File: config.mk
export PLATFORM = asap7
export DESIGN_NAME = qif_neuron_scheduler
export DESIGN_NICKNAME = d
export VERILOG_FILES = /design/src/rtl/qif_neuron_scheduler.sv
export SDC_FILE = /design/constraint.sdc
export NUM_CORES = 1
export LEC_CHECK = 0
export CAP_MARGIN = 25
export CORE_UTILIZATION = 58
export CORNER = BC
export DETAILED_ROUTE_END_ITERATION = 10
export DONT_BUFFER_PORTS = 1
export PLACE_DENSITY_LB_ADDON = 0.15
export SLEW_MARGIN = 15
export SYNTH_ARGS = -nofsm -noshare
export SYNTH_HDL_FRONTEND = slang
export SYNTH_SLANG_ARGS = --single-unit
File: constraint.sdc
# times in ps, capacitances in fF
create_clock -name clk -period 780 [get_ports clk]
set_input_delay 117 -clock clk [delete_from_list [all_inputs] [get_ports clk]]
set_output_delay 117 -clock clk [all_outputs]
set_load 0.5 [all_outputs]
File: src/rtl/qif_neuron_scheduler.sv
// rtl/qif_neuron_scheduler.sv - time-multiplexed QIF neuron sweep with spike event output
//
// Purpose:
//   One quadratic integrate-and-fire update datapath shared by NUM_NEURONS
//   virtual neurons. Membrane values V and biases B live in small register
//   files. A step_start sweeps the neurons in index order; each neuron whose
//   pre-update V has reached V_PEAK is reset and reported as a spike event on
//   a valid/ready handshake before the sweep continues.
//
// Ports:
//   clk, rst_n            clock, asynchronous active-low reset
//   cfg_we/cfg_addr/      bias write (IDLE only)
//   cfg_bias
//   clr_all               reset every V to V_RESET (IDLE only)
//   cfg_err               one-cycle pulse when cfg_we/clr_all arrive outside IDLE
//   step_start            start one sweep (IDLE only, otherwise ignored)
//   step_busy/step_done   sweep in progress / one-cycle completion pulse
//   evt_valid/evt_ready/  spike event stream; evt_id held until accepted
//   evt_id
//   rd_addr/rd_v          combinational debug read of V[rd_addr]

module qif_neuron_scheduler #(
  parameter int               NUM_NEURONS = 4,
  parameter logic signed [7:0] V_RESET     = -8'sd20,
  parameter logic signed [7:0] V_PEAK      = 8'sd50,
  localparam int              ID_W        = $clog2(NUM_NEURONS)
) (
  input  logic                   clk,
  input  logic                   rst_n,
  input  logic                   cfg_we,
  input  logic [ID_W-1:0]        cfg_addr,
  input  logic signed [7:0]      cfg_bias,
  output logic                   cfg_err,
  input  logic                   clr_all,
  input  logic                   step_start,
  output logic                   step_busy,
  output logic                   step_done,
  output logic                   evt_valid,
  input  logic                   evt_ready,
  output logic [ID_W-1:0]        evt_id,
  input  logic [ID_W-1:0]        rd_addr,
  output logic signed [7:0]      rd_v
);

  typedef enum logic [1:0] {
    ST_IDLE = 2'd0,
    ST_CALC = 2'd1,
    ST_EMIT = 2'd2,
    ST_DONE = 2'd3
  } state_e;

  state_e state_q, state_d;
  logic [ID_W-1:0] idx_q, idx_d;
  logic cfg_err_q, cfg_err_d;

  logic signed [7:0] v_q [NUM_NEURONS];
  logic signed [7:0] v_d [NUM_NEURONS];
  logic signed [7:0] b_q [NUM_NEURONS];
  logic signed [7:0] b_d [NUM_NEURONS];

  // ---------------------------------------------------------------------------
  // Shared membrane-update datapath, operating on the neuron at idx_q
  // ---------------------------------------------------------------------------
  logic signed [7:0]  v_cur, b_cur, v_next;
  logic signed [15:0] v_ext, b_ext, b_shr, sq_term, sum;
  logic [15:0]        v_sq;
  logic               fire, last_idx;

  assign v_cur = v_q[idx_q];
  assign b_cur = b_q[idx_q];

  always_comb begin
    v_ext   = {{8{v_cur[7]}}, v_cur};
    b_ext   = {{8{b_cur[7]}}, b_cur};
    // V*V never exceeds 16384, so the 16-bit product is exact and non-negative.
    v_sq    = 16'(v_ext * v_ext);
    sq_term = 16'(v_sq >> 4);
    // Arithmetic shift floors toward minus infinity (-3 -> -1).
    b_shr   = b_ext >>> 2;
    sum     = v_ext + b_shr + sq_term;
    if (sum > 16'sd127) begin
      v_next = 8'sd127;
    end else if (sum < -16'sd128) begin
      v_next = -8'sd128;
    end else begin
      v_next = sum[7:0];
    end
  end

  // Firing is decided on the value before this step's update.
  assign fire     = (v_cur >= V_PEAK);
  assign last_idx = (idx_q == ID_W'(NUM_NEURONS - 1));

  // ---------------------------------------------------------------------------
  // Sequencer
  // ---------------------------------------------------------------------------
  always_comb begin
    state_d = state_q;
    idx_d   = idx_q;
    case (state_q)
      ST_IDLE: begin
        // Any same-cycle config lands at this edge, so the first CALC cycle
        // already sees it.
        if (step_start) begin
          state_d = ST_CALC;
          idx_d   = '0;
        end
      end
      ST_CALC: begin
        if (fire) begin
          state_d = ST_EMIT;
        end else if (last_idx) begin
          state_d = ST_DONE;
        end else begin
          idx_d = idx_q + ID_W'(1);
        end
      end
      ST_EMIT: begin
        if (evt_ready) begin
          if (last_idx) begin
            state_d = ST_DONE;
          end else begin
            state_d = ST_CALC;
            idx_d   = idx_q + ID_W'(1);
          end
        end
      end
      ST_DONE: begin
        state_d = ST_IDLE;
      end
      default: begin
        state_d = ST_IDLE;
      end
    endcase
  end

  // ---------------------------------------------------------------------------
  // Register-file next state
  // ---------------------------------------------------------------------------
  always_comb begin
    v_d       = v_q;
    b_d       = b_q;
    cfg_err_d = 1'b0;
    if (state_q == ST_IDLE) begin
      if (clr_all) begin
        for (int i = 0; i < NUM_NEURONS; i++) begin
          v_d[i] = V_RESET;
        end
      end
      if (cfg_we) begin
        b_d[cfg_addr] = cfg_bias;
      end
    end else begin
      cfg_err_d = cfg_we | clr_all;
      if (state_q == ST_CALC) begin
        v_d[idx_q] = fire ? V_RESET : v_next;
      end
    end
  end

  always_ff @(posedge clk or negedge rst_n) begin
    if (!rst_n) begin
      state_q   <= ST_IDLE;
      idx_q     <= '0;
      cfg_err_q <= 1'b0;
      for (int i = 0; i < NUM_NEURONS; i++) begin
        v_q[i] <= V_RESET;
        b_q[i] <= '0;
      end
    end else begin
      state_q   <= state_d;
      idx_q     <= idx_d;
      cfg_err_q <= cfg_err_d;
      for (int i = 0; i < NUM_NEURONS; i++) begin
        v_q[i] <= v_d[i];
        b_q[i] <= b_d[i];
      end
    end
  end

  // ---------------------------------------------------------------------------
  // Outputs
  // ---------------------------------------------------------------------------
  assign cfg_err   = cfg_err_q;
  assign step_busy = (state_q == ST_CALC) || (state_q == ST_EMIT);
  assign step_done = (state_q == ST_DONE);
  assign evt_valid = (state_q == ST_EMIT);
  assign evt_id    = idx_q;
  assign rd_v      = v_q[rd_addr];

endmodule

File: asap7_excerpts/config.mk
# Excerpt of asap7/config.mk
# A value set with ?= is a default, which the design's own settings replace.
export DONT_USE_CELLS          = *x1p*_ASAP7* *xp*_ASAP7*
export DONT_USE_CELLS          += SDF* ICG*
export IO_PLACER_H             ?= M4
export IO_PLACER_V             ?= M5
export MIN_ROUTING_LAYER       ?= M2
export MIN_CLK_ROUTING_LAYER   ?= M4
export MAX_ROUTING_LAYER       ?= M7
File: asap7_excerpts/tech.lef
# Excerpt of asap7/lef/asap7_tech_1x_201209.lef
LAYER M2
  TYPE ROUTING ;
  DIRECTION HORIZONTAL ;
  WIDTH 0.018 ;
  PITCH 0.045 0.036 ;
END M2
LAYER M3
  TYPE ROUTING ;
  DIRECTION VERTICAL ;
  PITCH 0.036 ;
  WIDTH 0.018 ;
END M3
LAYER M4
  TYPE ROUTING ;
  DIRECTION HORIZONTAL ;
  PITCH 0.048 ;
  WIDTH 0.024 ;
END M4
LAYER M5
  TYPE ROUTING ;
  DIRECTION VERTICAL ;
  PITCH 0.048 ;
  WIDTH 0.024 ;
END M5
LAYER M6
  TYPE ROUTING ;
  DIRECTION HORIZONTAL ;
  PITCH 0.064 ;
  WIDTH 0.032 ;
END M6
LAYER M7
  TYPE ROUTING ;
  DIRECTION VERTICAL ;
  PITCH 0.064 ;
  WIDTH 0.032 ;
  TYPE ROUTING ;
  DIRECTION VERTICAL ;
END M7
# Excerpt of asap7/lef/asap7sc7p5t_28_R_1x_220121a.lef
SITE asap7sc7p5t
  CLASS CORE ;
  SIZE 0.054 BY 0.270 ;
END asap7sc7p5t
File: asap7_excerpts/setRC.tcl
# Excerpt of asap7/setRC.tcl
# Resistance in kohm and capacitance in fF, per um of wire. Final timing uses extracted values instead.
set_layer_rc -layer M2 -resistance 4.62311E-02 -capacitance 1.84542E-01
set_layer_rc -layer M3 -resistance 3.63251E-02 -capacitance 1.53955E-01
set_layer_rc -layer M4 -resistance 2.03083E-02 -capacitance 1.89434E-01
set_layer_rc -layer M5 -resistance 1.93005E-02 -capacitance 1.71593E-01
set_layer_rc -layer M6 -resistance 1.18619E-02 -capacitance 1.76146E-01
set_layer_rc -layer M7 -resistance 1.25311E-02 -capacitance 1.47030E-01
set_wire_rc -signal -resistance 3.23151E-02 -capacitance 1.73323E-01
set_wire_rc -clock -resistance 5.13971E-02 -capacitance 1.44549E-01
File: asap7_excerpts/cells.lib
/* Excerpt of the cell library that the flow read, with its values unchanged. It holds, for a
   selection of cell families, the type with the most total area after synthesis of run 1. Some
   cells of the worst setup path after layout of run 1 are included. Delay tables are given for some
   arcs of that path, cut to the rows and columns near its slews and loads. Of an arc's conditions,
   only those that set its delay on the path are kept. The other tables are samples, cut to their
   first index points. Units and nominal conditions, the same in each file, are given once.
   Everything else is left out. */
/* asap7/lib/NLDM/asap7sc7p5t_AO_RVT_FF_nldm_211120.lib.gz */
library (asap7sc7p5t_AO_RVT_FF_nldm_211120) {
  delay_model : table_lookup;
  capacitive_load_unit (1,ff);
  leakage_power_unit : "1pW";
  time_unit : "1ps";
  voltage_unit : "1V";
  nom_temperature : 0;
  nom_voltage : 0.77;
  operating_conditions (PVT_0P77V_0C) {
    process : 1;
    temperature : 0;
    voltage : 0.77;
  }
  cell (AO21x1_ASAP7_75t_R) {
    area : 0.08748;
    leakage_power () {
      value : 82.0151;
    }
    pin (Y) {
      direction : output;
      function : "(A1 * A2) + (B)";
      max_capacitance : 46.08;
    }
    pin (A1) {
      direction : input;
      capacitance : 0.620008;
    }
    pin (A2) {
      direction : input;
      capacitance : 0.634173;
    }
    pin (B) {
      direction : input;
      capacitance : 0.634463;
    }
  }
}
/* asap7/lib/NLDM/asap7sc7p5t_INVBUF_RVT_FF_nldm_220122.lib.gz */
library (asap7sc7p5t_INVBUF_RVT_FF_nldm_211120) {
  lu_table_template (delay_template_7x7_x1) {
    variable_1 : input_net_transition;
    variable_2 : total_output_net_capacitance;
  }
  cell (BUFx4f_ASAP7_75t_R) {
    area : 0.11664;
    pin (Y) {
      direction : output;
      function : "A";
      max_capacitance : 184.32;
      timing () {
        related_pin : "A";
        timing_sense : positive_unate;
        timing_type : combinational;
        cell_rise (delay_template_7x7_x1) {
          index_1 ("20, 40");
          index_2 ("11.52, 23.04");
          values ( \
            "22.9114, 30.6994", \
            "26.6022, 34.4183" \
          );
        }
      }
    }
    pin (A) {
      direction : input;
      capacitance : 1.08995;
    }
  }
}
/* asap7/lib/NLDM/asap7sc7p5t_SIMPLE_RVT_FF_nldm_211120.lib.gz */
library (asap7sc7p5t_SIMPLE_RVT_FF_nldm_250407) {
  lu_table_template (delay_template_7x7) {
    variable_1 : input_net_transition;
    variable_2 : total_output_net_capacitance;
  }
  power_lut_template (power_template_7x7) {
    variable_1 : input_transition_time;
    variable_2 : total_output_net_capacitance;
  }
  cell (AND2x2_ASAP7_75t_R) {
    area : 0.08748;
    pin (Y) {
      direction : output;
      function : "(A * B)";
      max_capacitance : 92.16;
      timing () {
        related_pin : "A";
        timing_sense : positive_unate;
        timing_type : combinational;
        cell_fall (delay_template_7x7) {
          index_1 ("10, 20, 40, 80");
          index_2 ("1.44, 2.88");
          values ( \
            "16.4898, 18.7461", \
            "19.8157, 22.0731", \
            "25.0816, 27.4386", \
            "32.54, 35.0937" \
          );
        }
      }
    }
    pin (A) {
      direction : input;
      capacitance : 0.565527;
    }
    pin (B) {
      direction : input;
      capacitance : 0.577011;
    }
  }
  cell (FAx1_ASAP7_75t_R) {
    area : 0.20412;
    cell_leakage_power : 145.43;
    leakage_power () {
      value : 145.43;
    }
    pin (CON) {
      direction : output;
      function : "(!A * !B) + (!A * !CI) + (!B * !CI)";
      max_capacitance : 46.08;
      internal_power () {
        related_pin : "CI";
        rise_power (power_template_7x7) {
          index_1 ("5, 10");
          index_2 ("0.72, 1.44, 2.88");
          values ( \
            "0.563796, 0.567679, 0.570539", \
            "0.555499, 0.561588, 0.566847" \
          );
        }
      }
    }
    pin (SN) {
      direction : output;
      function : "(A * B * !CI) + (A * !B * CI) + (!A * B * CI) + (!A * !B * !CI)";
      max_capacitance : 46.08;
    }
    pin (A) {
      direction : input;
      capacitance : 2.04328;
    }
    pin (B) {
      direction : input;
      capacitance : 2.24198;
    }
    pin (CI) {
      direction : input;
      capacitance : 1.65129;
    }
  }
  cell (NAND2x1_ASAP7_75t_R) {
    area : 0.08748;
    pin (Y) {
      direction : output;
      function : "(!A) + (!B)";
      max_capacitance : 46.08;
      timing () {
        related_pin : "A";
        timing_sense : negative_unate;
        timing_type : combinational;
        cell_rise (delay_template_7x7) {
          index_1 ("40, 80");
          index_2 ("0.72, 1.44, 2.88");
          values ( \
            "16.4925, 19.5726, 24.8797", \
            "22.6271, 26.6672, 33.6571" \
          );
        }
      }
    }
    pin (A) {
      direction : input;
      capacitance : 1.07898;
    }
    pin (B) {
      direction : input;
      capacitance : 1.08055;
    }
  }
  cell (XNOR2x2_ASAP7_75t_R) {
    area : 0.16038;
    cell_leakage_power : 154.365;
    leakage_power () {
      value : 154.365;
    }
    pin (Y) {
      direction : output;
      function : "(A * B) + (!A * !B)";
      max_capacitance : 92.16;
      timing () {
        related_pin : "A";
        timing_sense : negative_unate;
        timing_type : combinational;
        when : "!B";
        cell_fall (delay_template_7x7) {
          index_1 ("5, 10");
          index_2 ("1.44, 2.88");
          values ( \
            "24.3923, 26.9705", \
            "25.8455, 28.4222" \
          );
        }
      }
    }
    pin (A) {
      direction : input;
      capacitance : 1.08224;
    }
    pin (B) {
      direction : input;
      capacitance : 1.01434;
    }
  }
}
/* asap7/lib/NLDM/asap7sc7p5t_SEQ_RVT_FF_nldm_220123.lib */
library (asap7sc7p5t_SEQ_RVT_FF_nldm_220123) {
  power_lut_template (passive_power_template_7x1) {
    variable_1 : input_transition_time;
  }
  cell (DFFASRHQNx1_ASAP7_75t_R) {
    area : 0.37908;
    leakage_power () {
      value : 190.671;
    }
    pin (QN) {
      direction : output;
      function : "IQN";
      max_capacitance : 46.08;
    }
    pin (CLK) {
      direction : input;
      capacitance : 0.503152;
      internal_power () {
        when : "(!D * !RESETN * !SETN * !QN)";
        rise_power (passive_power_template_7x1) {
          index_1 ("5, 10, 20");
          values ( \
            "0.3345, 0.32966, 0.324972" \
          );
        }
      }
    }
    pin (D) {
      direction : input;
      capacitance : 0.623429;
    }
    pin (RESETN) {
      direction : input;
      capacitance : 0.802909;
    }
    pin (SETN) {
      direction : input;
      capacitance : 1.16446;
    }
    ff (IQN,IQNN) {
      clear : "!SETN";
      clocked_on : "CLK";
      next_state : "!D";
      preset : "!RESETN";
    }
  }
}
# Yosys cells after proc, flatten, opt, wreduce, memory -nomap -nowiden
# Index checks and enable logic that the tools add are counted.
[op_classes] n_mul=1 n_reduce_logical=10 n_eq_ne=9 muxes=33 magnitude_cmp=8 addsub=3 n_bitwise=4
[op_table] operator="32-bit 2-to-1 mux" count=3
[op_table] operator="8-bit 2-to-1 mux" count=11
[op_table] operator="32-bit bitwise mux" count=2
[op_table] operator="8-bit binary-select mux with 2-bit select" count=3
[op_table] operator="8-bit demux with 2-bit select" count=2
[op_table] operator="2-bit 2-to-1 mux" count=9
[op_table] operator="8-bit by 8-bit multiplier with 16-bit output" count=1
[op_table] operator="9-bit by 13-bit adder with 14-bit output" count=1
[op_table] operator="14-bit by 8-bit > comparator with 1-bit output (second input constant)" count=1
[op_table] operator="14-bit by 8-bit < comparator with 1-bit output (second input constant)" count=1
[op_table] operator="8-bit by 6-bit adder with 9-bit output" count=1
[op_table] operator="3-bit greater-or-equal comparator (second input constant)" count=3
[op_table] operator="2-bit NOT with 3-bit output" count=3
[op_table] operator="8-bit by 7-bit greater-or-equal comparator with 1-bit output (second input constant)" count=1
[op_table] operator="2-bit case mux with 4 select lines" count=1
[op_table] operator="2-bit == test (second input constant)" count=3
[op_table] operator="3-bit by 1-bit < comparator with 1-bit output (second input constant)" count=2
[op_table] operator="2-bit != test (second input constant)" count=3
[op_table] operator="2-bit case mux with 3 select lines" count=1
[op_table] operator="2-bit AND reduction" count=2
[op_table] operator="4-bit AND reduction" count=1
[op_table] operator="3-bit != test (second input constant)" count=1
[op_table] operator="3-bit AND reduction" count=1
[op_table] operator="3-bit nonzero test" count=1
[op_table] operator="9 further kinds" count=10
[word_totals] elab_cells=79 out_inout_bits=14 input_bits=18 register_bits=69

# Logic depth before layout (Yosys ltp)
# Gate-level depths: netlist of run 1.
[depth] depth_word=13 depth_mapped=31 mapped_depth_nobuf=28

# Least setup slack after synthesis of run 1
# No wires, ideal clock.
[synth_path] kind="reg2reg" start="register idx_q[1], in the netlist evt_id[1]" end="register v_q[12] (netlist name)" path_stages_with_launch=30 slack_ps=17.9 required_ps=774.3 period_less_slack_ps=762.1 path_buffers=4 t_arrival_ps=756.3 setup_ps=5.7 path_cell_list="DFFASRHQNx1 -> BUFx6f -> BUFx3 -> BUFx2 -> NAND2x1 -> OA211x2 -> AO21x1 -> BUFx2 -> NAND2x1 -> INVx1 -> FAx1 -> INVx1 -> FAx1 -> INVx1 -> FAx1 -> INVx1 -> FAx1 -> XOR2x2 -> NOR2x1 -> AOI221x1 -> XOR2x2 -> FAx1 -> MAJx2 -> MAJx2 -> MAJx2 -> XNOR2x2 -> OR3x1 -> OA21x2 -> OR3x1 -> AO32x1"
[synth_between] elab_chain_len=13 elab_cells_between_ends=24 classes_between="add/sub (2); mul (1); order compare (5); mux (14); bitwise (1); reduce/logical (1)"
[synth_rtl] item="from (decl)" line_no="53" rtl="logic [ID_W-1:0] idx_q, idx_d;"
[synth_rtl] item="from (signal assigned)" line_no="172" rtl="idx_q <= idx_d;"
[synth_rtl] item="2-bit NOT with 3-bit output *" line_no="69, 70, 156"
[synth_rtl] item="8-bit binary-select mux with 2-bit select, on equally long branches" line_no="69, 70"
[synth_rtl] item="8-bit 2-to-1 mux, on equally long branches (2 in a row)" line_no="69, 70"
[synth_rtl] item="8-bit by 8-bit multiplier with 16-bit output or 8-bit by 6-bit adder with 9-bit output (tied branches)" line_no="76, 80"
[synth_rtl] item="9-bit by 13-bit adder with 14-bit output" line_no="80" rtl="sum = v_ext + b_shr + sq_term;"
[synth_rtl] item="14-bit by 8-bit < comparator with 1-bit output" line_no="83" rtl="end else if (sum < -16'sd128) begin"
[synth_rtl] item="8-bit 2-to-1 mux" line_no="83"
[synth_rtl] item="8-bit 2-to-1 mux" line_no="81" rtl="if (sum > 16'sd127) begin"
[synth_rtl] item="8-bit 2-to-1 mux" line_no="156" rtl="v_d[idx_q] = fire ? V_RESET : v_next;"
[synth_rtl] item="32-bit bitwise mux *" line_no="156"
[synth_rtl] item="32-bit 2-to-1 mux *" line_no="155" rtl="if (state_q == ST_CALC) begin"
[synth_rtl] item="32-bit 2-to-1 mux *" line_no="144" rtl="if (state_q == ST_IDLE) begin"
[synth_rtl] item="to (signal, indexed assignment)" line_no="175" rtl="v_q[i] <= v_d[i];"
[synth_rtl] item="to (decl)" line_no="56" rtl="logic signed [7:0] v_q [NUM_NEURONS];"
# Mark *: on every way between the ends. The rest lies on a longest branch, timed or not. The select of a mux whose other input is x is not followed.
# A chain may end at the register's enable or synchronous reset.

# Worst setup path in the final report of run 1
[layout_path] start="register idx_q[1], in the netlist evt_id[1]" end="register v_q[25] (netlist name)"
# The elaborated chain is that of the path after synthesis.

# Cells and area after synthesis of run 1, for the excerpt's cell types
[synth_cell_usage] cell="DFFASRHQNx1" count=61 area_um2=23.124
[synth_cell_usage] cell="FAx1" count=38 area_um2=7.757
[synth_cell_usage] cell="AO21x1" count=59 area_um2=5.161
[synth_cell_usage] cell="XNOR2x2" count=32 area_um2=5.132
[synth_cell_usage] cell="NAND2x1" count=45 area_um2=3.937
[synth_cell_usage] cell="AND2x2" count=32 area_um2=2.799
[synth_cell_usage] cell="other types (34)" count=384 area_um2=36.625
[synth_cell_usage] cell="total" count=651 area_um2=84.535

# Slew, load and delay along the final worst setup path of run 1
# With extracted wires. A load is pins plus wire; the timer also models wire resistance, so a delay can differ from the table's value at that load.
[layout_launch] kind="reg2reg" launch_clock_arrival_ps=46.8
[layout_path_arcs] cell="DFFASRHQNx1" arc="CLK to QN" edges="rise to fall" wire_delay_in_ps=0.0 input_transition_ps=16.2 output_load_fF=2.08 arc_delay_ps=46.5 out_arrival_ps=93.3
[layout_path_arcs] cell="BUFx6f" arc="A to Y" edges="fall to fall" wire_delay_in_ps=0.1 input_transition_ps=23.0 output_load_fF=27.77 arc_delay_ps=23.5 out_arrival_ps=116.8
[layout_path_arcs] cell="NAND2x1" arc="A to Y" edges="fall to rise" wire_delay_in_ps=9.9 input_transition_ps=42.5 output_load_fF=0.52 arc_delay_ps=16.0 out_arrival_ps=142.7
[layout_path_arcs] cell="OA211x2" arc="B to Y" edges="rise to rise" wire_delay_in_ps=0.0 input_transition_ps=16.1 output_load_fF=3.92 arc_delay_ps=26.6 out_arrival_ps=169.3
[layout_path_arcs] cell="NOR2x1" arc="B to Y" edges="rise to fall" wire_delay_in_ps=0.8 input_transition_ps=19.0 output_load_fF=4.57 arc_delay_ps=19.0 out_arrival_ps=189.0
[layout_path_arcs] cell="INVx1" arc="A to Y" edges="fall to rise" wire_delay_in_ps=0.3 input_transition_ps=28.8 output_load_fF=2.32 arc_delay_ps=16.4 out_arrival_ps=205.7
[layout_path_arcs] cell="BUFx4f" arc="A to Y" edges="rise to rise" wire_delay_in_ps=0.1 input_transition_ps=20.9 output_load_fF=15.06 arc_delay_ps=23.3 out_arrival_ps=229.1
[layout_path_arcs] cell="NAND2x1" arc="A to Y" edges="rise to fall" wire_delay_in_ps=5.2 input_transition_ps=32.0 output_load_fF=3.69 arc_delay_ps=16.2 out_arrival_ps=250.6
[layout_path_arcs] cell="AO32x1" arc="B1 to Y" edges="fall to fall" wire_delay_in_ps=0.3 input_transition_ps=25.6 output_load_fF=0.71 arc_delay_ps=26.4 out_arrival_ps=277.2
[layout_path_arcs] cell="OA21x2" arc="A2 to Y" edges="fall to fall" wire_delay_in_ps=0.1 input_transition_ps=8.9 output_load_fF=0.62 arc_delay_ps=16.6 out_arrival_ps=293.9
[layout_path_arcs] cell="AO32x1" arc="B1 to Y" edges="fall to fall" wire_delay_in_ps=0.1 input_transition_ps=6.1 output_load_fF=2.50 arc_delay_ps=26.0 out_arrival_ps=319.9
[layout_path_arcs] cell="FAx1" arc="A to CON" edges="fall to rise" wire_delay_in_ps=0.4 input_transition_ps=17.6 output_load_fF=3.22 arc_delay_ps=30.2 out_arrival_ps=350.5
[layout_path_arcs] cell="[... 6 more ...]"
[layout_path_arcs] cell="MAJx2" arc="C to Y" edges="fall to fall" wire_delay_in_ps=0.2 input_transition_ps=11.0 output_load_fF=1.82 arc_delay_ps=21.6 out_arrival_ps=495.6
[layout_path_arcs] cell="MAJx2" arc="C to Y" edges="fall to fall" wire_delay_in_ps=0.4 input_transition_ps=11.7 output_load_fF=2.34 arc_delay_ps=22.8 out_arrival_ps=518.8
[layout_path_arcs] cell="MAJx2" arc="C to Y" edges="fall to fall" wire_delay_in_ps=0.2 input_transition_ps=12.8 output_load_fF=1.37 arc_delay_ps=21.3 out_arrival_ps=540.3
[layout_path_arcs] cell="MAJx2" arc="C to Y" edges="fall to fall" wire_delay_in_ps=0.2 input_transition_ps=11.1 output_load_fF=1.16 arc_delay_ps=20.6 out_arrival_ps=561.0
[layout_path_arcs] cell="XOR2x2" arc="B to Y" edges="fall to rise" wire_delay_in_ps=0.1 input_transition_ps=9.5 output_load_fF=1.90 arc_delay_ps=26.0 out_arrival_ps=587.1
[layout_path_arcs] cell="FAx1" arc="CI to SN" edges="rise to fall" wire_delay_in_ps=0.2 input_transition_ps=10.4 output_load_fF=2.44 arc_delay_ps=49.3 out_arrival_ps=636.6
[layout_path_arcs] cell="XOR2x2" arc="B to Y" edges="fall to rise" wire_delay_in_ps=0.1 input_transition_ps=52.5 output_load_fF=1.18 arc_delay_ps=34.3 out_arrival_ps=671.0
[layout_path_arcs] cell="XNOR2x2" arc="A to Y" edges="rise to fall" wire_delay_in_ps=0.1 input_transition_ps=8.9 output_load_fF=0.72 arc_delay_ps=24.2 out_arrival_ps=695.3
[layout_path_arcs] cell="OR3x1" arc="C to Y" edges="fall to fall" wire_delay_in_ps=0.1 input_transition_ps=6.7 output_load_fF=4.55 arc_delay_ps=30.6 out_arrival_ps=726.0
[layout_path_arcs] cell="AND2x2" arc="A to Y" edges="fall to fall" wire_delay_in_ps=1.1 input_transition_ps=29.1 output_load_fF=2.22 arc_delay_ps=23.4 out_arrival_ps=750.5
[layout_path_arcs] cell="OR3x1" arc="B to Y" edges="fall to fall" wire_delay_in_ps=0.2 input_transition_ps=9.8 output_load_fF=3.04 arc_delay_ps=27.2 out_arrival_ps=777.8
[layout_path_arcs] cell="AO32x1" arc="B2 to Y" edges="fall to fall" wire_delay_in_ps=0.6 input_transition_ps=20.6 output_load_fF=1.07 arc_delay_ps=26.9 out_arrival_ps=805.3
[layout_capture] t_arrival_ps=805.4 required_ps=820.7 slack_ps=15.3

==> results of run 1 <==
[Yosys cell counts, drive strengths merged, types with 3 or more instances]
master,count
MAJ,28
AOI21,6
OA22,3
INV,107
AO32,17
OA21,13
DFFASRHQN,61
AO211,7
XNOR2,34
OA211,27
BUF,32
AO21,59
OR3,10
NOR2,50
OR2,10
AND3,13
OAI21,7
AOI22,19
AND4,5
AND2,32
OR4,3
NAND2,45
FA,38
XOR2,10
[placed cells by master (no fill, tap or decap), types with 6 or more instances in the layout]
cell type | Yosys | final
INVx1 | 106 | 105
DFFASRHQNx1 | 61 | 61
TIEHIx1 | 1 | 61
AO21x1 | 59 | 59
NOR2x1 | 49 | 49
NAND2x1 | 45 | 45
FAx1 | 38 | 38
AND2x2 | 32 | 32
XNOR2x2 | 32 | 32
MAJx2 | 28 | 28
OA211x2 | 27 | 27
BUFx3 | 3 | 26
AOI22x1 | 19 | 19
AO32x1 | 17 | 17
OA21x2 | 13 | 13
AND3x1 | 13 | 13
XOR2x2 | 10 | 10
OR3x1 | 10 | 10
OR2x2 | 10 | 10
BUFx4 | 0 | 9
OAI21x1 | 7 | 7
AO211x2 | 7 | 7
AOI21x1 | 6 | 6
[sequential cells by signal (all words and copies together) (netlist names)]
register and flops:
v_q 32, b_q 24, evt_id 2, cfg_err 1
state_q 2
[stage by stage]
step                setup TNS [ps]  instances
global placement                 0        784
global route                 -20.8        812
CTS                              0        802
detailed placement           -6.67        784
floorplan                        0        711
finish                           0        812
[kinds of logic (layout without fill, tap and decap cells)]
family	count (synthesis)	after routing	synth area share (%)
and+or+nand+nor	172	172	18.3
AOI/OAI and AO/OA	168	168	23.4
DFF	61	61	27.4
other	1	61	0.0517
xor gates and xnor gates	44	44	8.38
adders and majority gates	66	66	13.5
buffers and inverters	139	152	8.93
[path summary, 6_finish.rpt]
path | endpoint | slack, ps | cells after the start
worst max-delay path | v_q[25]$_DFFE_PN0P_ | 15 | 28
worst min-delay path | v_q[30]$_DFFE_PN1P_ | 38 | 1
worst max register to register | v_q[25]$_DFFE_PN0P_ | 15 | 28
worst min register to register | v_q[30]$_DFFE_PN1P_ | 38 | 1
max in group asynchronous | v_q[19]$_DFFE_PN1P_ | 695 | 0
min in group asynchronous | cfg_err$_DFF_PN0_ | 50 | 0
[metal layers]
metal / vias to the layer above / routed length (um)
M1: 2162 / -
M2: 3431 / 589
M3: 378 / 876
M4: 30 / 184
M5: 0 / 26
M6: 0 / 0
M7: - / 0
[cell type report]
type	count	area share (%)
Inverter	107	5.18
Timing Repair Buffer	29	2.93
Tie cell	61	2.92
Sequential cell	61	25.3
Multi-Input combinational cell	450	58.9
Clock inverter	2	0.191
Tap cell	88	2.81
Clock buffer	14	1.80
[repair_timing]
action | in CTS | in global routing
setup endpoints to repair | 28 | 28
gates resized for setup | 0 | 2
setup buffers | 2 | 10
pin swaps | 1 | 8
==> key figures, run 1 <==
Global routing
  • GRT busiest layer: M2
  • Number of global-route vias before repair: 5,568
  • Largest net degree at the start of global routing: 62
  • GRT M4 Usage: 2.73%
  • Global route total overflow: 0
  • M3 usage: 22.7%
  • M2 Use GR: between 20% and 30%
  • Total GRT Usage: 10.8%
  • First-pass GRT wire length: 2730 um

Place
  • Port buffer count: 0
  • DP HPWL: between 1000 and 1500 um
  • Placed Area: 88.5 um^2
  • Final Wtd Congestion: roughly 0.60
  • Pre-CTS WS: -1.88 ps

Synth
  • Top cell type's share of synthesized area: around 27%
  • Sequential share of the synthesized area: 27.4%
  • Synth top area cells: DFFASRHQNx1 27%, FAx1 9.2%, AO21x1 6.1%
  • Yosys top cell by area: DFFASRHQNx1
  • Primary FF master, synth: DFFASRHQNx1
  • Async SR Flop Fraction: 100%
  • Yosys reg bits: 61
  • Synthesized area per cell: 0.130 um^2
  • Synthesized area: 84.5 um^2
  • Syn. warnings: 1
  • Syn Inst Count: 651
  • Cell variety after synth: 40

Worst setup path
  • Critical path launch point type: flop
  • Reg2reg start: evt_id[1]$_DFFE_PN0P_
  • Crit-path leading delay family: adder cells
  • Req. time, crit path: around 820 ps
  • Crit path max fanout: 29
  • Worst path slowest cell: FAx1
  • Setup crit end kind: flop
  • Critical Path Source: evt_id[1]$_DFFE_PN0P_
  • WP data arrival: 805 ps
  • Crit path top cell by count: MAJx2
  • Crit path kind: reg -> reg
  • Max incr delay on CP: 52 ps
  • Crit path buffers/inverters: 5

STA
  • Fin crit period: 765 ps
  • Final slew viol count: 0
  • Hold_ws: 38.5 ps
  • Final period util: 98.0%
  • Fmax achieved: 1.31 GHz
  • Final Hold Fails: 0
  • Setup ws final: between 15 and 20 ps
  • Least-Margin Pin Slew: between 100 and 150 ps
  • Final setup viols: 0
  • Relative slew slack: 56.8%
  • Max Clock Skew: slightly below 4 ps

Floorplanning
  • Top-level I/O count: 32
  • Die Height: approximately 14 um
  • Chip Width: ~14 um
  • Initial Util: 59.1%
  • Die area: around 200 um^2
  • Placeable core area: 143 um^2
  • Cell row count: 44

Routing
  • DRT Wirelength: 1680 um
  • Initial drt markers: roughly 140
  • DR DRC count: 0
  • Routed WL per cell: 2.06 um
  • Via count: 6,001
  • TritonRoute pass-1 iters: 4
  • Post-DR vias/cell: 7.39
  • Post-DRT Antenna Nets: 0

Clock tree
  • Total CTS buffers: 9
  • Post-CTS Hold Buffers: 0
  • H-tree depth: 3
  • CTS tree: built
  • Reg clk slew, reported paths: 16 ps
  • CTS Sinks: 61
  • Clk Latency, worst-skew pair: 47 ps
  • Bufs on Longest Clock Path: 2
  • Root Buffer: BUFx4

Min path
  • Worst Hold Class: reg -> reg
  • Hold_sp: v_q[30]$_DFFE_PN1P_

Final layout
  • Area occupied by multi-input gates: around 54 um^2
  • FF+latch area: 23.1 um^2
  • Final Cell Area: just over 90 um^2
  • Final #Nets: 775
  • Synthesis-to-layout area growth: 8.14%
  • Share of cells above drive strength 1: 29.7%
  • Antenna diode count: 0
  • Layout Utilization: 63.9%
  • # fillers: 804

Flow run
  • Max-cap violations: 0

Status
  • Outcome: complete, no violations
Power of run 1 is not shown: default switching activity piles up to over one toggle a cycle in this logic, so the estimate is an artifact.
==> inputs of run 2 (changes only) <==
--- a/config.mk
+++ b/config.mk
@@ -5,6 +5,7 @@
 export SDC_FILE = /design/constraint.sdc
 export NUM_CORES = 1
 export LEC_CHECK = 0
+export ABC_AREA = 1
 export CAP_MARGIN = 25
 export CORE_UTILIZATION = 58
 export CORNER = BC
==> run 2 against run 1 <==
Sequential share of layout area fell by 1.5 points. Utilization up 0.87 points. Sequential cell count did not move. Count of clock-buffer cells in the layout is 1 higher. Register-to-register slack better by 12 ps. Routed wire length down 1.6%. Worst setup slack improved by 12 ps. Die area grew 5.1%. Maximum frequency grew 1.7%. Non-clock buffer count unchanged. Design area up 6.5%. First-iteration DRC count decreased by 32%. Highest routed layer unchanged.
==> key figures, run 2 <==
Worst setup path
  • R2R depth: 33 (+18%)
  • Crit path kind: reg -> reg
  • FF-to-FF setup slack: 28 ps (+12 ps)
  • Max incr delay on CP: 59 ps (+7 ps)
  • Crit path to: v_q[9]$_DFFE_PN0P_
  • Worst path slowest cell: DFFASRHQNx1
  • Critical Path Source: evt_id[0]$_DFFE_PN0P_
  • R2r endpoint: v_q[9]$_DFFE_PN0P_
  • Reg2reg start: evt_id[0]$_DFFE_PN0P_
  • Req. time, crit path: 813 ps (-8 ps)
  • WP data arrival: 785 ps (-20 ps)
  • Crit path max fanout: 18 (-38%)
  • Setup crit end kind: flop
  • Critical path launch point type: flop

Synth
  • Synth top area cells: DFFASRHQNx1 26%, NOR2x1 9.3%, FAx1 8.7%
  • Top cell type's share of synthesized area: 25.8% (-1.5 points)
  • Synthesized area per cell: 0.124 um^2 (-4.5%)
  • Most frequent cells after synthesis: 118 x INVx1, 95 x NOR2x1, 69 x AO21x1
  • Primary FF master, synth: DFFASRHQNx1
  • Syn. warnings: 1 (unchanged)
  • Async SR Flop Fraction: 100% (unchanged)
  • Cell variety after synth: 37 (-7.5%)
  • Most frequent cell after synthesis: INVx1
  • Yosys top cell by area: DFFASRHQNx1
  • Sequential share of the synthesized area: 25.8% (-1.5 points)
  • Synthesized area: 89.5 um^2 (+5.9%)
  • Yosys reg bits: 61 (unchanged)
  • Syn Inst Count: 722 (+11%)

Min path
  • Worst Hold Class: reg -> reg

STA
  • Final Hold Fails: 0 (unchanged)
  • Fmax achieved: 1.33 GHz (+1.7%)
  • Fin crit period: 752 ps (-12.5 ps)
  • Max Clock Skew: 3.12 ps (-0.826 ps)
  • Hold_ws: 44.5 ps (+6.03 ps)
  • Final slew viol count: 0 (unchanged)
  • Least-Margin Pin Slew: 104 ps (-34.5 ps)
  • Unrepaired setup endpoints after global routing: no
  • Setup tns final: 0 ps (unchanged)
  • Relative slew slack: 67.6% (+11 points)
  • Final period util: 96.4% (-1.6 points)
  • Final setup viols: 0 (unchanged)
  • Setup ws final: 27.7 ps (+12.5 ps)

Final layout
  • # fillers: 836 (+4.0%)
  • Final #Nets: 854 (+10%)
  • Share of cells above drive strength 1: 23.2% (-6.5 points)
  • Reg with most FFs: v_q
  • Max FFs per register: 32 (unchanged)
  • Synthesis-to-layout area growth: 8.70%
  • Fin cells: 893 (+10%)
  • Antenna diode count: 0 (unchanged)
  • Most frequent cells in the layout: 116 x INVx1, 95 x NOR2x1, 69 x AO21x1
  • Area occupied by multi-input gates: 58.6 um^2 (+8.9%)
  • Largest regs: v_q: 32 flops, b_q: 24 flops
  • Commonest non-fill, non-tap cell in the layout: INVx1
  • FF+latch area: 23.1 um^2 (unchanged)

Place
  • Cell count after placement: 866 (+10%)
  • Port buffer count: 0 (unchanged)
  • DP HPWL: 1330 um (+3.1%)
  • Final Wtd Congestion: 0.588 (-2.0%)
  • Pre-CTS WS: -26.2 ps (-24.3 ps)

Status
  • Outcome: complete, no violations

Routing
  • Post-DR vias/cell: 6.91 (-6.5%)
  • DR WL M4: 153 um (-17%)
  • Post-DRT Antenna Nets: 0 (unchanged)
  • M3 wire length: 867 um (-1.0%)
  • DRT Wirelength: 1650 um (-1.6%)
  • Via count: 6,170 (+2.8%)
  • Routed WL per cell: 1.85 um (-10%)
  • TritonRoute pass-1 iters: 2 (-2)
  • DR DRC count: 0 (unchanged)
  • Wire length on M2: 600 um (+1.9%)
  • Initial drt markers: 96 (-32%)

Floorplanning
  • Chip Width: 14.4 um (+2.5%)
  • Placeable core area: 150 um^2 (+5.0%)
  • Die area: 208 um^2 (+5.1%)
  • Die Height: 14.4 um (+2.5%)
  • Cell row count: 45 (+2.3%)
  • Initial Util: 59.6% (+0.50 points)
  • Top-level I/O count: 32 (unchanged)

Clock tree
  • CTS Sinks: 61 (unchanged)
  • CTS tree: built
  • H-tree depth: 3 (unchanged)
  • Total CTS buffers: 9 (unchanged)
  • Clk Latency, worst-skew pair: 47 ps (about the same)
  • Root Buffer: BUFx4
  • Post-CTS Hold Buffers: 0 (unchanged)
  • Reg clk slew, reported paths: 16 ps (about the same)
  • Bufs on Longest Clock Path: 2 (unchanged)

Global routing
  • Number of global-route vias before repair: 5,796 (+4.1%)
  • First-pass GRT wire length: 2760 um (+1.2%)
  • Global route total overflow: 0 (unchanged)
  • Largest net degree at the start of global routing: 62 (unchanged)
  • Total GRT Usage: 10.1% (-0.70 points)

Flow run
  • Max-cap violations: 0 (unchanged)
[run 2: how the worst min path moves through the flow]
stage / start / endpoint / slack [ps] / cells past startpoint
4_1_cts: v_q[23]$_DFFE_PN1P_ / v_q[23]$_DFFE_PN1P_ / 44 / 1
2_1_floorplan: v_q[23]$_DFFE_PN1P_ / v_q[23]$_DFFE_PN1P_ / 41 / 1
6_report: v_q[7]$_DFFE_PN1P_ / v_q[7]$_DFFE_PN1P_ / 45 / 1
5_1_grt: v_q[15]$_DFFE_PN1P_ / v_q[15]$_DFFE_PN1P_ / 45 / 1
3_5_place_dp: v_q[23]$_DFFE_PN1P_ / v_q[23]$_DFFE_PN1P_ / 43 / 1
3_3_place_gp: v_q[23]$_DFFE_PN1P_ / v_q[23]$_DFFE_PN1P_ / 43 / 1
[run 2: stage by stage]
step | util [%] | instance area (um^2)
after global routing | 64.8 | 97.3
after global placement | 62.6 | 94.0
after detailed placement | 62.6 | 94.0
final | 64.8 | 97.3
after CTS | 64.4 | 96.7
after floorplan | - | 92.3
[run 2: kinds of logic after synthesis]
| family | after synthesis | share of synthesized area [%] |
|---|---|---|
| DFF | 61 | 25.8 |
| AOI/OAI and AO/OA | 196 | 23.9 |
| adders and majority gates | 44 | 9.54 |
| and+or+nand+nor | 227 | 23.6 |
| other | 1 | 0.0489 |
| buffers and inverters | 147 | 8.83 |
| xor gates and xnor gates | 46 | 8.26 |
[run 2: repair_timing]
action	in CTS	in global routing
pin swaps	1	3
gates resized for setup	0	2
endpoints found under the setup margin	28	28
setup buffers	5	6
[run 2: layout make-up]
| cell class | count | share of cell area [%] |
|---|---|---|
| sequential | 61 | 23.8 |
| multi-input combinational | 513 | 60.2 |
| timing repair buffer | 29 | 2.70 |
| tie | 61 | 2.74 |
| inverter | 123 | 5.68 |
| clock buffer | 15 | 2.16 |
| tap | 90 | 2.70 |
| clock inverter | 1 | 0.0749 |
[run 2: worst max-delay path: cells and delay by family (launching register included)]
family / cells / cell delay, ps
flip-flops: 1 / 59
AND/OR/NAND/NOR: 9 / 134
XOR/XNOR: 2 / 57
AO/OA/AOI/OAI: 11 / 195
buffers and inverters: 7 / 115
adder cells (fa/ha/maj): 4 / 156
[run 2: layer usage]
metal / vias up / part of all wire [%] / track usage, %
M2: 3514 / 36 / 23.0
M7: - / 0 / 0
M3: 333 / 53 / 21.3
M4: 32 / 9.3 / 2.75
M6: 0 / 0 / 0
M1: 2291 / - / -
M5: 0 / 1.8 / 2.02
Power of run 2 is left out for the same reason.
==> inputs of run 3 (changes only) <==
--- a/config.mk
+++ b/config.mk
@@ -11,7 +11,7 @@
 export CORNER = BC
 export DETAILED_ROUTE_END_ITERATION = 10
 export DONT_BUFFER_PORTS = 1
-export PLACE_DENSITY_LB_ADDON = 0.15
+export PLACE_DENSITY_LB_ADDON = 0.25
 export SLEW_MARGIN = 15
 export SYNTH_ARGS = -nofsm -noshare
 export SYNTH_HDL_FRONTEND = slang
==> run 3 against run 2 <==
Utilization shrank 0.078 points. Sequential cell count is the same. Design area shrank 0.12%. Hold slack lost 0.33 ps. Sequential share of layout area is essentially flat.
==> key figures, run 3 (same netlist as run 2, synthesis figures left out) <==
Final layout
  • Largest regs: v_q: 32 flops, b_q: 24 flops
  • Reg with most FFs: v_q
  • # fillers: 830 (-0.72%)
  • Final Cell Area: 97.2 um^2 (-0.12%)
  • Area occupied by multi-input gates: 58.6 um^2 (unchanged)
  • Final #Nets: 855 (+0.12%)
  • Commonest non-fill, non-tap cell in the layout: INVx1
  • Share of cells above drive strength 1: 23.3% (+0.096 points)
  • Antenna diode count: 0 (unchanged)
  • FF+latch area: 23.1 um^2 (unchanged)
  • Synthesis-to-layout area growth: 8.57%
  • Most frequent cells in the layout: 116 x INVx1, 95 x NOR2x1, 69 x AO21x1
  • Max FFs per register: 32 (unchanged)

Worst setup path
  • R2R depth: 34 (+3.0%)
  • Critical path depth: 34 (+3.0%)
  • Crit path kind: reg -> reg
  • Setup crit end kind: flop
  • Critical path launch point type: flop
  • Crit path max fanout: 18 (unchanged)
  • Req. time, crit path: 814 ps (about the same)
  • Worst path slowest cell: DFFASRHQNx1
  • Max incr delay on CP: 52 ps (-7 ps)
  • Crit path top cell by count: FAx1
  • Crit path buffers/inverters: 11 (+4)
  • Crit-path leading delay family: adder cells
  • WP data arrival: 786 ps (about the same)

Floorplanning
  • Die Height: 14.4 um (unchanged)
  • Die area: 208 um^2 (unchanged)
  • Initial Util: 59.6% (unchanged)
  • Top-level I/O count: 32 (unchanged)
  • Cell row count: 45 (unchanged)
  • Chip Width: 14.4 um (unchanged)
  • Placeable core area: 150 um^2 (unchanged)

Routing
  • Via count: 6,086 (-1.4%)
  • Top routing layer in use: M5
  • Post-DRT Antenna Nets: 0 (unchanged)
  • Initial drt markers: 99 (+3.1%)
  • Routed WL per cell: 1.87 um (+1.2%)
  • DR WL M4: 177 um (+16%)
  • M3 wire length: 886 um (+2.2%)
  • Post-DR vias/cell: 6.81 (-1.5%)
  • DR DRC count: 0 (unchanged)
  • TritonRoute pass-1 iters: 4 (+2)
  • Wire length on M2: 576 um (-4.0%)
  • DRT Wirelength: 1670 um (+1.3%)

Global routing
  • Largest net degree at the start of global routing: 62 (unchanged)
  • Number of global-route vias before repair: 5,876 (+1.4%)
  • Total GRT Usage: 10.4% (+0.28 points)
  • First-pass GRT wire length: 2830 um (+2.4%)
  • Global route total overflow: 0 (unchanged)

Place
  • Placed Area: 94.1 um^2 (about the same)
  • DP HPWL: 1340 um (+0.66%)
  • Port buffer count: 0 (unchanged)
  • Final Wtd Congestion: 0.573 (-2.5%)

STA
  • Final Hold Fails: 0 (unchanged)
  • Max Clock Skew: 3.46 ps (+0.334 ps)
  • Final period util: 96.5% (about the same)
  • Fmax achieved: 1.33 GHz (about the same)
  • Relative slew slack: 68.9% (+1.2 points)
  • Fin crit period: 753 ps (+0.262 ps)
  • Final slew viol count: 0 (unchanged)
  • Least-Margin Pin Slew: 99.7 ps (-3.99 ps)
  • Final setup viols: 0 (unchanged)
  • Setup tns final: 0 ps (unchanged)

Clock tree
  • Total CTS buffers: 9 (unchanged)
  • Clk Latency, worst-skew pair: 48 ps (about the same)
  • CTS tree: built
  • Bufs on Longest Clock Path: 2 (unchanged)
  • Post-CTS Hold Buffers: 0 (unchanged)
  • Root Buffer: BUFx4
  • Reg clk slew, reported paths: 16 ps (about the same)
  • H-tree depth: 3 (unchanged)
  • CTS Sinks: 61 (unchanged)

Min path
  • WHS Path Cells: 1 (unchanged)
  • Worst Hold Class: reg -> reg

Status
  • Outcome: complete, no violations

Flow run
  • Max-cap violations: 0 (unchanged)
run 3: area by class of cell:
type / count / area share, %
flip-flops and latches: 61 / 23.8
clock inverters: 2 / 0.150
repair buffers: 30 / 2.85
clock buffers: 14 / 1.81
well taps: 90 / 2.70
inverters: 123 / 5.68
multi-input cells: 513 / 60.3
tie cells: 61 / 2.74
run 3: path summary, 6_finish.rpt:
check | from | endpoint | slack (ps)
max reg2reg | evt_id[0]$_DFFE_PN0P_ | v_q[16]$_DFFE_PN0P_ | 27
max | evt_id[0]$_DFFE_PN0P_ | v_q[16]$_DFFE_PN0P_ | 27
min | v_q[7]$_DFFE_PN1P_ | v_q[7]$_DFFE_PN1P_ | 44
min in group asynchronous | rst_n | v_q[4]$_DFFE_PN0P_ | 50
max in group asynchronous | rst_n | v_q[30]$_DFFE_PN1P_ | 672
min reg2reg | v_q[7]$_DFFE_PN1P_ | v_q[7]$_DFFE_PN1P_ | 44
run 3: through the flow:
stage          utilization (%)  setup WS [ps]  cells  hold WS (ps)
3_3_place_gp              62.6         -0.674    866          42.6
6_report                  64.7           27.5    894          44.2
4_1_cts                   64.1           14.8    885          44.2
3_5_place_dp              62.6          -9.57    866          43.4
2_1_floorplan                -           1.92    782          41.3
5_1_grt                   64.7         -0.700    894          45.0
run 3: worst reg2reg max path, delay by kind of cell, from the launching register on:
family                     cells  stage delay (ps)
DFF                            1               52
and+or+nand+nor                5               63
buffers and inverters         11              179
adders and majority gates      5              181
AOI/OAI and AO/OA              9              168
xor gates and xnor gates       4               96
run 3: routing by layer:
| layer | vias to the layer above | global-route usage, % |
|---|---|---|
| M1 | 2294 | - |
| M2 | 3416 | 23.6 |
| M3 | 347 | 22.1 |
| M4 | 29 | 2.51 |
| M5 | 0 | 2.22 |
| M6 | 0 | 0 |
| M7 | - | 0 |
run 3: timing repair:
action / CTS / global route
setup endpoints to repair: 28 / 28
pin swaps: 0 / 7
gates resized for setup: 0 / 2
setup buffers: 3 / 9
Power of run 3 is left out for the same reason.
